===== config.mk =====
export PLATFORM = ihp-sg13g2
export DESIGN_NAME = fabric_tag_arbiter_flat
export DESIGN_NICKNAME = d
export VERILOG_FILES = /design/src/rtl/fabric_tag_arbiter_if.sv /design/src/rtl/fabric_tag_arbiter.sv /design/src/flat_wrapper.sv
export SDC_FILE = /design/constraint.sdc
export NUM_CORES = 1
export LEC_CHECK = 0
export BUFFER_PORTS_ARGS = -buffer_cell sg13g2_buf_2
export CAP_MARGIN = 10
export CORE_ASPECT_RATIO = 0.6
export CORE_MARGIN = 24
export CORE_UTILIZATION = 44
export CTS_CLUSTER_DIAMETER = 80
export CTS_CLUSTER_SIZE = 7
export DETAILED_ROUTE_END_ITERATION = 7
export PLACE_DENSITY = 0.82
export SYNTH_ARGS = -nofsm -noshare
export SYNTH_HDL_FRONTEND = slang
export SYNTH_SLANG_ARGS = --single-unit

===== constraint.sdc =====
create_clock -name clk -period 1.2 [get_ports clk]
set_clock_uncertainty 0.05 [all_clocks]
set_input_delay 0.06 -clock clk [delete_from_list [all_inputs] [get_ports clk]]
set_output_delay 0.06 -clock clk [all_outputs]
set_load 0.01 [all_outputs]

===== src/rtl/fabric_tag_arbiter_if.sv =====
// Handshake bundle for fabric_tag_arbiter: NUM_IN untagged input streams and one
// tagged output stream. The arbiter takes the slave side, the stream environment the master.
interface fabric_tag_arbiter_if #(
    parameter int NUM_IN     = 4,
    parameter int DATA_WIDTH = 32,
    parameter int TAG_WIDTH  = 4
);
    logic [NUM_IN-1:0]               in_valid;
    logic [NUM_IN-1:0]               in_ready;
    logic [NUM_IN*DATA_WIDTH-1:0]    in_data;
    logic                            out_valid;
    logic                            out_ready;
    logic [DATA_WIDTH+TAG_WIDTH-1:0] out_data;

    modport master (
        output in_valid, in_data, out_ready,
        input  in_ready, out_valid, out_data
    );

    modport slave (
        input  in_valid, in_data, out_ready,
        output in_ready, out_valid, out_data
    );
endinterface


===== src/rtl/fabric_tag_arbiter.sv =====
// Round-robin arbiter sharing one registered, tagged output among NUM_IN input streams.
// Each winner's payload is prefixed with its configured tag from cfg_data.
module fabric_tag_arbiter #(
    parameter int NUM_IN     = 4,
    parameter int DATA_WIDTH = 32,
    parameter int TAG_WIDTH  = 4
) (
    input  logic                            clk,
    input  logic                            rst_n,
    input  logic [NUM_IN*(TAG_WIDTH+1)-1:0] cfg_data,
    fabric_tag_arbiter_if.slave             bus
);
    localparam int CONFIG_WIDTH = NUM_IN * (TAG_WIDTH + 1);
    localparam int SLOT_W       = TAG_WIDTH + 1;
    localparam int PTR_W        = (NUM_IN > 1) ? $clog2(NUM_IN) : 1;
    localparam int OUT_W        = DATA_WIDTH + TAG_WIDTH;

    generate
        if (NUM_IN < 2) begin : g_bad_num_in
            $fatal(1, "COMP_TAG_ARB_NUM_IN: NUM_IN must be >= 2");
        end
        if (DATA_WIDTH < 1) begin : g_bad_data_width
            $fatal(1, "COMP_TAG_ARB_DATA_WIDTH: DATA_WIDTH must be >= 1");
        end
        if (TAG_WIDTH < 1) begin : g_bad_tag_width
            $fatal(1, "COMP_TAG_ARB_TAG_WIDTH: TAG_WIDTH must be >= 1");
        end
        if (CONFIG_WIDTH != NUM_IN * SLOT_W) begin : g_bad_cfg_width
            $fatal(1, "COMP_TAG_ARB_CONFIG_WIDTH: inconsistent configuration width");
        end
    endgenerate

    logic [PTR_W-1:0]  rr_ptr_q, rr_ptr_d;
    logic              out_valid_q, out_valid_d;
    logic [OUT_W-1:0]  out_data_q, out_data_d;
    logic [NUM_IN-1:0] eligible;
    logic [NUM_IN-1:0] in_ready;
    logic              any_eligible;
    logic [PTR_W-1:0]  grant;
    logic              load_en;

    always_comb begin
        for (int i = 0; i < NUM_IN; i++) begin
            eligible[i] = bus.in_valid[i] && cfg_data[i*SLOT_W + TAG_WIDTH];
        end
    end

    // Scan from the farthest offset down so the eligible input nearest rr_ptr wins.
    always_comb begin
        // NOTE: every always_comb output gets a default first so no path can infer a latch.
        any_eligible = 1'b0;
        grant        = '0;
        for (int k = NUM_IN - 1; k >= 0; k--) begin
            if (eligible[(int'(rr_ptr_q) + k) % NUM_IN]) begin
                any_eligible = 1'b1;
                grant        = PTR_W'((int'(rr_ptr_q) + k) % NUM_IN);
            end
        end
    end

    always_comb begin
        load_en     = !out_valid_q || bus.out_ready;
        rr_ptr_d    = rr_ptr_q;
        out_valid_d = out_valid_q;
        out_data_d  = out_data_q;
        in_ready    = '0;
        if (load_en) begin
            out_valid_d = any_eligible;
            if (any_eligible) begin
                out_data_d = {cfg_data[int'(grant)*SLOT_W +: TAG_WIDTH],
                              bus.in_data[int'(grant)*DATA_WIDTH +: DATA_WIDTH]};
                rr_ptr_d   = (int'(grant) == NUM_IN - 1) ? '0 : grant + PTR_W'(1);
                // Gated by rst_n so no upstream sees a handshake while reset is held.
                in_ready[grant] = rst_n;
            end
        end
    end

    // NOTE: sequential state uses non-blocking assignments so all registers update together.
    always_ff @(posedge clk or negedge rst_n) begin
        if (!rst_n) begin
            rr_ptr_q    <= '0;
            out_valid_q <= 1'b0;
            out_data_q  <= '0;
        end else begin
            rr_ptr_q    <= rr_ptr_d;
            out_valid_q <= out_valid_d;
            out_data_q  <= out_data_d;
        end
    end

    assign bus.in_ready  = in_ready;
    assign bus.out_valid = out_valid_q;
    assign bus.out_data  = out_data_q;
endmodule


===== src/flat_wrapper.sv =====
// flat-port wrapper written by rule: the top's interface ports become plain ports
module fabric_tag_arbiter_flat 
#(
    parameter int NUM_IN     = 4,
    parameter int DATA_WIDTH = 32,
    parameter int TAG_WIDTH  = 4
)
  (clk, rst_n, cfg_data, bus_in_valid, bus_in_data, bus_out_ready, bus_in_ready, bus_out_valid, bus_out_data);
  fabric_tag_arbiter_if #(.NUM_IN(NUM_IN), .DATA_WIDTH(DATA_WIDTH), .TAG_WIDTH(TAG_WIDTH)) bus_i ();
  input  logic clk;
  input  logic rst_n;
  input  logic [NUM_IN*(TAG_WIDTH+1)-1:0] cfg_data;
  input wire logic [$bits(bus_i.in_valid)-1:0] bus_in_valid;
  input wire logic [$bits(bus_i.in_data)-1:0] bus_in_data;
  input wire logic [$bits(bus_i.out_ready)-1:0] bus_out_ready;
  output wire logic [$bits(bus_i.in_ready)-1:0] bus_in_ready;
  output wire logic [$bits(bus_i.out_valid)-1:0] bus_out_valid;
  output wire logic [$bits(bus_i.out_data)-1:0] bus_out_data;
  assign bus_i.in_valid = bus_in_valid;
  assign bus_i.in_data = bus_in_data;
  assign bus_i.out_ready = bus_out_ready;
  assign bus_in_ready = bus_i.in_ready;
  assign bus_out_valid = bus_i.out_valid;
  assign bus_out_data = bus_i.out_data;
  fabric_tag_arbiter #(.NUM_IN(NUM_IN), .DATA_WIDTH(DATA_WIDTH), .TAG_WIDTH(TAG_WIDTH)) u_core (.clk(clk), .rst_n(rst_n), .cfg_data(cfg_data), .bus(bus_i));
endmodule

* Yosys cells after proc, flatten, opt, wreduce, memory -nomap -nowiden
Cells that the tools add are included.
** Operators by class
- Shift-type cells :: 2
- Multiply operators :: 1
- $lt $le $gt $ge :: 6
- Reductions and logical operators :: 11
- Mux-type cells :: 24
- Bitwise operators :: 4
- Equality and inequality tests :: 1
- $add $sub $neg :: 4
** Operators by type and width (number)
- indexed part select 128 x 8 -> 32 bit :: 1
- indexed part select 20 x 32 -> 4 bit :: 1
- < comparator 3 x 4 -> 1 bit (second input constant) :: 3
- 2-to-1 mux 1 bit :: 12
- 2-to-1 mux 2 bit :: 5
- binary-select mux 1 bit (select 2 bit) :: 4
- 2-to-1 mux 4 bit :: 2
- < comparator 2 x 3 -> 1 bit (second input constant) :: 2
- OR reduction 2 bit :: 3
- logical AND 1 bit :: 5
- multiplier 2 x 3 -> 5 bit (second input constant) :: 1
- adder 2 x 1 -> 2 bit (second input constant) :: 2
- adder 2 bit (second input constant) :: 2
- bitwise AND 4 bit :: 1
- bitwise AND 1 bit (first input constant) :: 3
- demux 1 bit (select 2 bit) :: 1
- == test 2 x 1 -> 1 bit (second input constant) :: 1
- greater-or-equal comparator 2 x 1 -> 1 bit (second input constant) :: 1
- AND reduction 2 bit :: 1
- logical NOT 1 bit :: 1
- logical OR 1 bit :: 1
** Storage, ports and cells
- Bits in registers :: 39
- Output and inout port bits :: 41
- Bits of input ports :: 155
- Logic and storage cells :: 56

* Logic depth before layout (Yosys ltp)
Gate-level depths: netlist of run 1.
- Word-level depth :: 17
- Mapped depth :: 9
- Gate-level depth less buffers :: 6

* Least setup slack after synthesis of run 1
No wires, ideal clock.
- Kind :: register to register
- Start :: register u_core.rr_ptr_q[1]
- End :: register u_core.out_data_q[0] (netlist: u_core.bus.out_data[0])
- Period minus slack after synthesis :: 1.070 ns
- Setup time :: 0.127 ns
- Arrival :: 0.893 ns
- Path buffers :: 3
- Setup slack :: 0.130 ns
- Cell stages (with the launch flop) :: 9
- Required time :: 1.023 ns
- Cells stage by stage :: dfrbpq_1 -> buf_8 -> nand3_1 -> a21oi_1 -> nor3_2 -> buf_8 -> buf_8 -> a221oi_1 -> a22oi_1
** On the way
- Cells in the longest elaborated chain, start to end :: 9
- Elaborated cells between the ends (all ways) :: 24
- Classes of those cells :: add/sub (3); shift (1); mux (19); reduce/logical (1)
** RTL lines
- start: declaration :: RTL line fabric_tag_arbiter.sv:33 : logic [PTR_W-1:0] rr_ptr_q, rr_ptr_d;
- start signal: assignment :: RTL line fabric_tag_arbiter.sv:86 : rr_ptr_q <= rr_ptr_d;
- adder 2 bit :: RTL line fabric_tag_arbiter.sv:54, fabric_tag_arbiter.sv:56
- binary-select mux 1 bit (select 2 bit) :: RTL line fabric_tag_arbiter.sv:54 : if (eligible[(int'(rr_ptr_q) + k) % NUM_IN]) begin
- 2-to-1 mux 1 bit (implied by the code) (2 in a row) :: RTL line fabric_tag_arbiter.sv:54
- 2-to-1 mux 2 bit or 2-to-1 mux 1 bit (tied branches) (4 in a row) :: RTL line fabric_tag_arbiter.sv:54
- indexed part select 128 x 8 -> 32 bit or AND reduction 2 bit (tied branches)
- end signal: assignment :: RTL line fabric_tag_arbiter.sv:88 : out_data_q <= out_data_d;
- end: declaration :: RTL line fabric_tag_arbiter.sv:35 : logic [OUT_W-1:0] out_data_q, out_data_d;
Several ways; a longest one is shown, not always the timed one. The select of a mux whose other input is x is not followed.
A chain may end at the register's enable or synchronous reset.

* Worst setup path after layout of run 1
- Start :: register u_core.rr_ptr_q[1]
- End :: output bus_in_ready[3]
** On the way
- Cells in the longest elaborated chain, start to end :: 15
- Elaborated cells between the ends (all ways) :: 30
- Classes of those cells :: add/sub (3); order compare (2); mux (23); bitwise (1); reduce/logical (1)
** RTL lines
- adder 2 bit :: RTL line fabric_tag_arbiter.sv:54, fabric_tag_arbiter.sv:56
- binary-select mux 1 bit (select 2 bit) :: RTL line fabric_tag_arbiter.sv:54
- 2-to-1 mux 1 bit (implied by the code) (2 in a row) :: RTL line fabric_tag_arbiter.sv:54
- 2-to-1 mux 2 bit (4 in a row) :: RTL line fabric_tag_arbiter.sv:54
- < comparator 2 x 3 -> 1 bit (implied by the code) or greater-or-equal comparator 2 x 1 -> 1 bit (tied branches) :: RTL line fabric_tag_arbiter.sv:74 : in_ready[grant] = rst_n;
- logical AND 1 bit (implied by the code) :: RTL line fabric_tag_arbiter.sv:74
- 2-to-1 mux 1 bit (implied by the code) :: RTL line fabric_tag_arbiter.sv:74
- demux 1 bit (select 2 bit) :: RTL line fabric_tag_arbiter.sv:74
- bitwise AND 4 bit (no line)
- 2-to-1 mux 4 bit (*) :: RTL line fabric_tag_arbiter.sv:69 : if (any_eligible) begin
- 2-to-1 mux 4 bit (*) :: RTL line fabric_tag_arbiter.sv:67 : if (load_en) begin
- end: declaration :: RTL line flat_wrapper.sv:16 : output wire logic [$bits(bus_i.in_ready)-1:0] bus_in_ready;
Mark *: on every way between the ends. The rest lies on a longest branch, timed or not. The select of a mux whose other input is x is not followed.

==> qor.csv, run 1 <==
metric,value,unit
most frequent cells in the layout,"buf_2, a21oi_1, a22oi_1",
largest net degree at the start of global routing,9,
total power,4270,uW
Final Util,77.4,%
Syn Area/Cell,15.6,um2
Synth Instances,293,
slowest stage cell on the critical path,dfrbpq_2,
Slew Limit Fails,0,
worst path required time,1.09,ns
R2R Setup Slk,-0.04,ns
Relative slew margins,91.3,%
core area,0.00991,mm2
Final HPWL DP,14.3,mm
synthesized cell area,0.00457,mm2
DR iter-0 viols,275,
post-synthesis sequential area ratio,41.9,%
Leak,0.220,uW
vias post-DR,3387,
gr usage total,10.2,%
reg2reg start,u_core.rr_ptr_q[1]$_DFFE_PN0P_,
H-tree Lvls,3,
Clock Latency Late Sink,0.23,ns
n_diodes,0,
hold crit path type,primary input to flop,
pins over their fanout limit,0,
share of cells above drive strength 1,45.2,%
Final WS setup,-0.0424,ns
initial antenna violation count,0,
RePlAce Congestion,0.622,
Synth cell types,23,
worst-margin pin slew,0.219,ns
failing checks,setup timing,
maximum clock insertion buffer count,2,
Most common cell on crit path,buf_8,
Final Hold Viols,0,
final wirelength,18.2,mm
main area contributors after synthesis,"dfrbpq_1, a221oi_1, a22oi_1, a21oi_1, nor2b_1",
Worst Setup Path Type,flop to output port,
fin crit period,1.24,ns
Inserted Clock Buffers,9,
worst path buffer plus inverter count,3,
slowest cell delay on critical path,0.23,ns
final setup fails,26,
crit path DAT,1.13,ns
Sink Count,39,
kind of capture point of the worst setup path,output port,
Core Rows,20,
Final #Nets,736,
Worst R2R End,u_core.bus.out_data[21]$_DFFE_PN0P_,
warning count from the yosys run,1,
Starting Density,46.1,%
Worst VDD drop,10.7,mV
cell family with most CP delay,simple AND/OR/NAND/NOR gates,
synthesized flop and latch total,39,
TritonCTS clock tree,done,
unrepaired setup endpoints after global routing,yes,
first-pass GRT wire length,25.4,mm
Hold Path Sink,u_core.bus.out_data[30]$_DFFE_PN0P_,
top cell type's share of synthesized area,41.9,%
full die area,0.0228,mm2
"most common cell after layout, fill and taps aside",buf_2,
crit-path cells,or2_1 -> a21oi_2 -> nor3_2 -> buf_8 -> buf_8 -> nor2b_1 -> buf_2,
max-cap violations,0,
Pwr Density,557,mW/mm2
router iterations before antenna repair,4,
crit-path max FO,7,
DRC viols,0,
CTS root buffer,buf_4,
IO Port Bufs,195,
min-delay src,bus_in_data[30],
register clock-pin slew on the reported worst setup and hold paths,0.04,ns
reg2reg path depth,8,
largest area contributor in the netlist,dfrbpq_1,
synth-to-layout area growth,67.9,%
Ports,196,
Critical Path Start Type,flop,
Tapcell Cnt,0,
status,"complete, but fails checks",
f_max,805,MHz
Fin Setup TNS,-0.639,ns
vias in the first global route,3496,
crit path from,u_core.rr_ptr_q[1]$_DFFE_PN0P_,
hold_ws,0.0158,ns
Hold Crit Depth,3,
final antenna-violating net count,0,
Vias/cell,5.84,
crit share post-route,104,%
die width,180,um
Routed wire per std cell,31.3,um
syn_nets,448,
critical path depth in cells,7,
remaining global-route overflow,0,
Chip Height,127,um
## cells by family after synthesis
group	after synthesis	synth area share, %
AOI/OAI and AO/OA	126	31.3
buffers and inverters	63	13.7
DFF	39	41.9
and+or+nand+nor	65	13.2
## worst min-delay path, delay by kind of cell
family	cells	cell delay [ns]
AO/OA/AOI/OAI	2	0.13
buffers and inverters	1	0.06
## Yosys cell counts (all sizes together)
| library cell | count |
|---|---|
| nand3 | 1 |
| o21ai | 3 |
| nor2 | 3 |
| a21oi | 45 |
| nand2 | 9 |
| and2 | 1 |
| nor3 | 2 |
| a22oi | 39 |
| nand4 | 2 |
| nand2b | 3 |
| a21o | 2 |
| dfrbpq | 39 |
| or2 | 3 |
| nor2b | 40 |
| buf | 26 |
| a221oi | 37 |
| inv | 37 |
| and3 | 1 |
## where the power goes
group          switching (uW)  total (uW)  internal, uW
clock network             294         571           277
registers                 108        2220          2110
logic                     684        1470           788
total                    1090        4270          3180
## how the worst max path moves through the flow
stage / slack (ns) / to
CTS: -0.05 / bus_in_ready[1]
global route: -0.15 / bus_in_ready[1]
finish: -0.04 / bus_in_ready[3]
floorplan: 0.13 / u_core.bus.out_data[0]$_DFFE_PN0P_
detailed placement: -0.08 / u_core.bus.out_data[10]$_DFFE_PN0P_
global placement: 0.005 / u_core.bus.out_data[15]$_DFFE_PN0P_
## area by class of cell
class,instances,area (um2)
Timing Repair Buffer,303,3350
Fill cell,415,2240
Clock buffer,9,131
Clock inverter,1,5.44
Sequential cell,39,1910
Inverter,37,201
Multi-Input combinational cell,191,2060
## registers in the layout, summed over array words and instances, names as in the netlist
name	flops
u_core.bus.out_data	36
u_core.rr_ptr_q	2
u_core.bus.out_valid	1
## metal layers
layer / track usage (%) / share of wire, % / wire, um / vias to the layer above
Metal5: 0 / 0 / 0 / -
Metal4: 0.221 / 5.8 / 1060 / 0
Metal3: 17.1 / 47 / 8500 / 163
Metal2: 24.1 / 47 / 8610 / 1538
Metal1: - / - / - / 1686
## timing repair
| action | in CTS | in global routing |
|---|---|---|
| pin swaps | 20 | 53 |
| setup endpoints to repair | 36 | 40 |
| hold buffers | 33 | 4 |
| setup buffers | 17 | 1 |
| gates resized for setup | 10 | 32 |
| hold endpoints to repair | 33 | 3 |
| gates cloned | 0 | 0 |
## metrics by stage
step / cells / setup WS [ns] / cell area (um2)
after floorplan: 293 / 0.130 / 4570
after CTS: 576 / -0.0462 / 7380
after detailed placement: 516 / -0.0834 / 6500
after global placement: 516 / 0.00494 / 6500
after global routing: 580 / -0.145 / 7660
final: 580 / -0.0424 / 7660
Power figures use the tool's default switching activity.
==> inputs of run 2 (changes only) <==
CORE_ASPECT_RATIO = default   (was 0.6)
==> run 2 against run 1 <==
  * The flow still finishes with violations (setup timing)
  * Die area is 1.4% lower
  * Clock power is 4.9% higher
  * Hold slack worse by 0.0037 ns
  * Non-clock buffer count is 20 higher
  * Wire length is 11% higher
  * Sequential cell count stayed put
  * Cell count is 3.4% higher
  * Setup slack worse by 0.076 ns
  * Fmax is 5.8% lower
  * Combinational power is 9.5% higher
  * Via count is 8.3% higher
  * Register-to-register slack worse by 0.08 ns
  * Critical path type is now flop to flop
  * Critical endpoint is now u_core.bus.out_data[12]$_DFFE_PN0P_
  * Highest routed layer is now Metal5
==> qor.csv, run 2 (same netlist as run 1, synthesis figures left out) <==
metric,value,unit
status,"complete, but fails checks",
failing checks,setup timing,
fill count,385,
reg2reg path depth,10,
Relative slew margins,90.3,%
Ports,196,
n_diodes,0,
initial antenna violation count,0,
die width,150,um
Metal3 wire len,7.86,mm
pins over their fanout limit,0,
reg2reg start,u_core.rr_ptr_q[1]$_DFFE_PN0P_,
vias post-DR,3669,
R2R Setup Slk,-0.12,ns
Max Used Layer,Metal5,
total power,4450,uW
Inserted Clock Buffers,9,
Hold Crit Depth,3,
DR iter-0 viols,392,
worst path required time,1.24,ns
vias in the first global route,3434,
Worst Setup Path Type,flop to flop,
maximum clock insertion buffer count,2,
fin crit period,1.32,ns
Final HPWL DP,13.7,mm
Metal4 WL post-DR,1.73,mm
CTS root buffer,buf_4,
hold crit path type,primary input to flop,
Slew Limit Fails,0,
wl on Metal2,10.5,mm
Starting Density,45.6,%
remaining global-route overflow,0,
kind of capture point of the worst setup path,flop,
final wirelength,20.1,mm
DRC viols,0,
worst-margin pin slew,0.242,ns
Worst VDD drop,7.27,mV
area post-placement,0.00659,mm2
synth-to-layout area growth,77.1,%
Leak,0.210,uW
Largest register FFs,36,
unrepaired setup endpoints after global routing,yes,
crit share post-route,110,%
Hold Path Sink,u_core.bus.out_data[23]$_DFFE_PN0P_,
Clock Latency Late Sink,0.23,ns
Worst R2R End,u_core.bus.out_data[12]$_DFFE_PN0P_,
Tapcell Cnt,0,
full die area,0.0225,mm2
core area,0.0100,mm2
Final #Nets,756,
Vias/cell,6.12,
router iterations before antenna repair,4,
Chip Height,150,um
max-cap violations,0,
first-pass GRT wire length,25.3,mm
TritonCTS clock tree,done,
largest net degree at the start of global routing,9,
Pwr Density,550,mW/mm2
Sink Count,39,
final instance area,0.00808,mm2
Critical Path Start Type,flop,
Final WS setup,-0.119,ns
crit path DAT,1.36,ns
crit-path max FO,7,
hold_ws,0.0121,ns
Routed wire per std cell,33.5,um
RePlAce Congestion,0.604,
most frequent cells in the layout,"buf_2, dlygate4sd3_1, a22oi_1",
register clock-pin slew on the reported worst setup and hold paths,0.05,ns
Final Hold Viols,0,
final antenna-violating net count,0,
IO Port Bufs,195,
"most common cell after layout, fill and taps aside",buf_2,
final setup fails,38,
f_max,758,MHz
Core Rows,26,
H-tree Lvls,3,
share of cells above drive strength 1,47.3,%
min-delay src,bus_in_data[119],
gr usage total,10.5,%
run 2: changes by cell type in the layout (fill, tap and decap cells not counted), moves of 2 or more:
cell	delta
dlygate4sd3_1	+9
nor2b_1	-6
buf_8	+6
buf_4	-2
buf_1	+4
a21oi_2	+8
a21oi_1	-8
buf_2	+2
nor2b_2	+6
run 2: where the power goes:
part           total [uW]  internal (uW)  switching [uW]
registers            2240           2110             122
clock network         599            278             321
logic                1610            877             736
run 2: how the worst max path moves through the flow:
| stage | startpoint | endpoint | slack, ns |
|---|---|---|---|
| floorplan | u_core.rr_ptr_q[1]$_DFFE_PN0P_ | u_core.bus.out_data[0]$_DFFE_PN0P_ | 0.13 |
| global placement | u_core.rr_ptr_q[1]$_DFFE_PN0P_ | u_core.bus.out_data[34]$_DFFE_PN0P_ | 0.006 |
| detailed placement | u_core.rr_ptr_q[1]$_DFFE_PN0P_ | u_core.bus.out_data[14]$_DFFE_PN0P_ | -0.06 |
| CTS | u_core.rr_ptr_q[0]$_DFFE_PN0P_ | bus_in_ready[0] | -0.03 |
| global route | u_core.rr_ptr_q[1]$_DFFE_PN0P_ | u_core.bus.out_data[12]$_DFFE_PN0P_ | -0.22 |
| finish | u_core.rr_ptr_q[1]$_DFFE_PN0P_ | u_core.bus.out_data[12]$_DFFE_PN0P_ | -0.12 |
run 2: final cells by class:
cell class	instances	area [um2]	area share, %
Timing Repair Buffer	323	3710	45.8
Multi-Input combinational cell	191	2130	26.3
Sequential cell	39	1910	23.7
Inverter	37	201	2.49
Clock buffer	9	131	1.62
Clock inverter	1	5.44	0.0673
run 2: worst max-delay path, stage by stage, from the launching register on:
cell and delay, ns:
dfrbpq_2 0.22, buf_2 0.10, nand2b_1 0.07, nand2b_1 0.05, a22oi_1 0.09, buf_2 0.11, buf_8 0.10, buf_8 0.08
nor2b_2 0.03, a221oi_1 0.15, a22oi_1 0.12
run 2: what timing repair did:
item | CTS | global route
endpoints found under the setup margin | 26 | 40
setup buffers | 13 | 11
hold endpoints to repair | 35 | 7
hold buffers | 37 | 9
pin swaps | 8 | 28
resized for setup | 9 | 53
run 2: per-stage QoR:
| stage | setup TNS, ns | std cells | util (%) | setup WS (ns) |
|---|---|---|---|---|
| finish | -2.32 | 600 | 80.8 | -0.119 |
| floorplan | 0 | 293 | - | 0.130 |
| global route | -4.36 | 600 | 80.8 | -0.216 |
| CTS | -0.0388 | 580 | 75.0 | -0.0258 |
| global placement | 0 | 520 | 65.9 | 0.00561 |
| detailed placement | -0.267 | 520 | 65.9 | -0.0554 |
run 2: metal layers:
metal,global-route usage (%),up-vias
Metal5,0,-
Metal4,0.372,4
Metal1,-,1727
Metal2,27.4,1695
Metal3,15.6,243
==> inputs of run 3 (changes only) <==
SETUP_SLACK_MARGIN = 0.2   (was default)
==> run 3 against run 2 <==
  * The flow still finishes with violations (setup timing)
  * Design area shrank 0.99%
  * Global-route usage up 0.50 points
  * Sequential power is essentially flat
  * Total power up 0.75%
  * Critical path type unchanged
==> qor.csv, run 3 (same netlist as run 1, synthesis figures left out) <==
metric,value,unit
Final HPWL DP,14.3,mm
hold_ws,0.00208,ns
Tapcell Cnt,0,
Relative slew margins,91.9,%
final antenna-violating net count,0,
core area,0.0100,mm2
Clock Latency Late Sink,0.22,ns
Vias/cell,6.09,
failing checks,setup timing,
die width,150,um
Inserted Clock Buffers,9,
Ports,196,
worst-margin pin slew,0.202,ns
most frequent cells in the layout,"buf_2, buf_1, a22oi_1",
Final WS setup,-0.124,ns
Core Rows,26,
router iterations before antenna repair,5,
remaining global-route overflow,0,
vias in the first global route,3485,
Final #Nets,751,
unrepaired setup endpoints after global routing,yes,
final setup fails,23,
synth-to-layout area growth,75.4,%
crit share post-route,110,%
vias post-DR,3659,
total power,4480,uW
hold crit path type,primary input to flop,
fin cells,601,
Routed wire per std cell,32.1,um
RePlAce Congestion,0.603,
Final Hold Viols,0,
IO Port Bufs,195,
status,"complete, but fails checks",
pins over their fanout limit,0,
DRC viols,0,
fill count,390,
wl on Metal2,10.2,mm
initial antenna violation count,0,
maximum clock insertion buffer count,2,
Starting Density,45.6,%
first-pass GRT wire length,26.6,mm
Metal3 wire len,7.73,mm
pre-CTS setup slack,-0.0664,ns
share of cells above drive strength 1,46.1,%
full die area,0.0225,mm2
crit-path max FO,8,
Pwr Density,560,mW/mm2
Critical Path Start Type,flop,
H-tree Lvls,3,
crit path DAT,1.37,ns
Slew Limit Fails,0,
multi-input logic area,0.00208,mm2
TritonCTS clock tree,done,
register clock-pin slew on the reported worst setup and hold paths,0.05,ns
final wirelength,19.3,mm
Worst Setup Path Type,flop to flop,
f_max,756,MHz
Max Used Layer,Metal5,
fin crit period,1.32,ns
"most common cell after layout, fill and taps aside",buf_2,
R2R Setup Slk,-0.12,ns
max-cap violations,0,
largest net degree at the start of global routing,9,
DR iter-0 viols,429,
Chip Height,150,um
Final Util,80.0,%
kind of capture point of the worst setup path,flop,
gr usage total,11.0,%
placed instance count,521,
Register Area,0.00192,mm2
Metal4 WL post-DR,1.36,mm
worst path required time,1.24,ns
Largest register FFs,36,
CTS root buffer,buf_4,
Leak,0.214,uW
n_diodes,0,
Worst VDD drop,8.31,mV
Sink Count,39,
[run 3: final timing paths]
check / endpoint / start / depth (start not counted)
min in group asynchronous: u_core.bus.out_data[18]$_DFFE_PN0P_ / rst_n / 1
min reg2reg: u_core.bus.out_data[34]$_DFFE_PN0P_ / u_core.bus.out_data[34]$_DFFE_PN0P_ / 2
max reg2reg: u_core.bus.out_data[5]$_DFFE_PN0P_ / u_core.rr_ptr_q[1]$_DFFE_PN0P_ / 8
max: u_core.bus.out_data[5]$_DFFE_PN0P_ / u_core.rr_ptr_q[1]$_DFFE_PN0P_ / 8
max in group asynchronous: u_core.bus.out_data[19]$_DFFE_PN0P_ / rst_n / 3
min: u_core.bus.out_data[19]$_DFFE_PN0P_ / bus_in_data[19] / 3
[run 3: final cells by class]
cell class                      instances  area share (%)
Sequential cell                        39            23.9
Inverter                               37            2.52
Timing Repair Buffer                  318            45.3
Clock buffer                           15            2.18
Multi-Input combinational cell        191            26.0
Clock inverter                          1          0.0680
[run 3: repair_timing]
action	in CTS	in global routing
endpoints found under the hold margin	30	1
endpoints found under the setup margin	40	42
pin swaps	17	32
hold buffers	34	1
resized for setup	47	26
setup buffers	20	9
[run 3: per-stage QoR]
stage | setup TNS (ns) | area [um2]
final | -1.08 | 8010
after detailed placement | -0.226 | 6470
after floorplan | 0 | 4570
after global placement | 0 | 6470
after global routing | -4.15 | 8010
after CTS | -0.0994 | 7690
[run 3: power by group]
part | total, uW | switching (uW) | internal, uW
clock | 673 | 339 | 334
combinational | 1580 | 713 | 867
sequential | 2230 | 114 | 2110
[run 3: worst max-delay path: stages, from the launching register on]
cell and delay (ns):
dfrbpq_2 0.24, nand3_1 0.16, a21oi_2 0.11, nor3_2 0.08
buf_8 0.09, buf_1 0.08, buf_8 0.08, a221oi_1 0.20
a22oi_1 0.10
[run 3: metal layers]
layer	up-vias	GRT usage [%]
Metal1	1719	-
Metal3	225	15.9
Metal5	-	0
Metal2	1712	29.7
Metal4	3	0
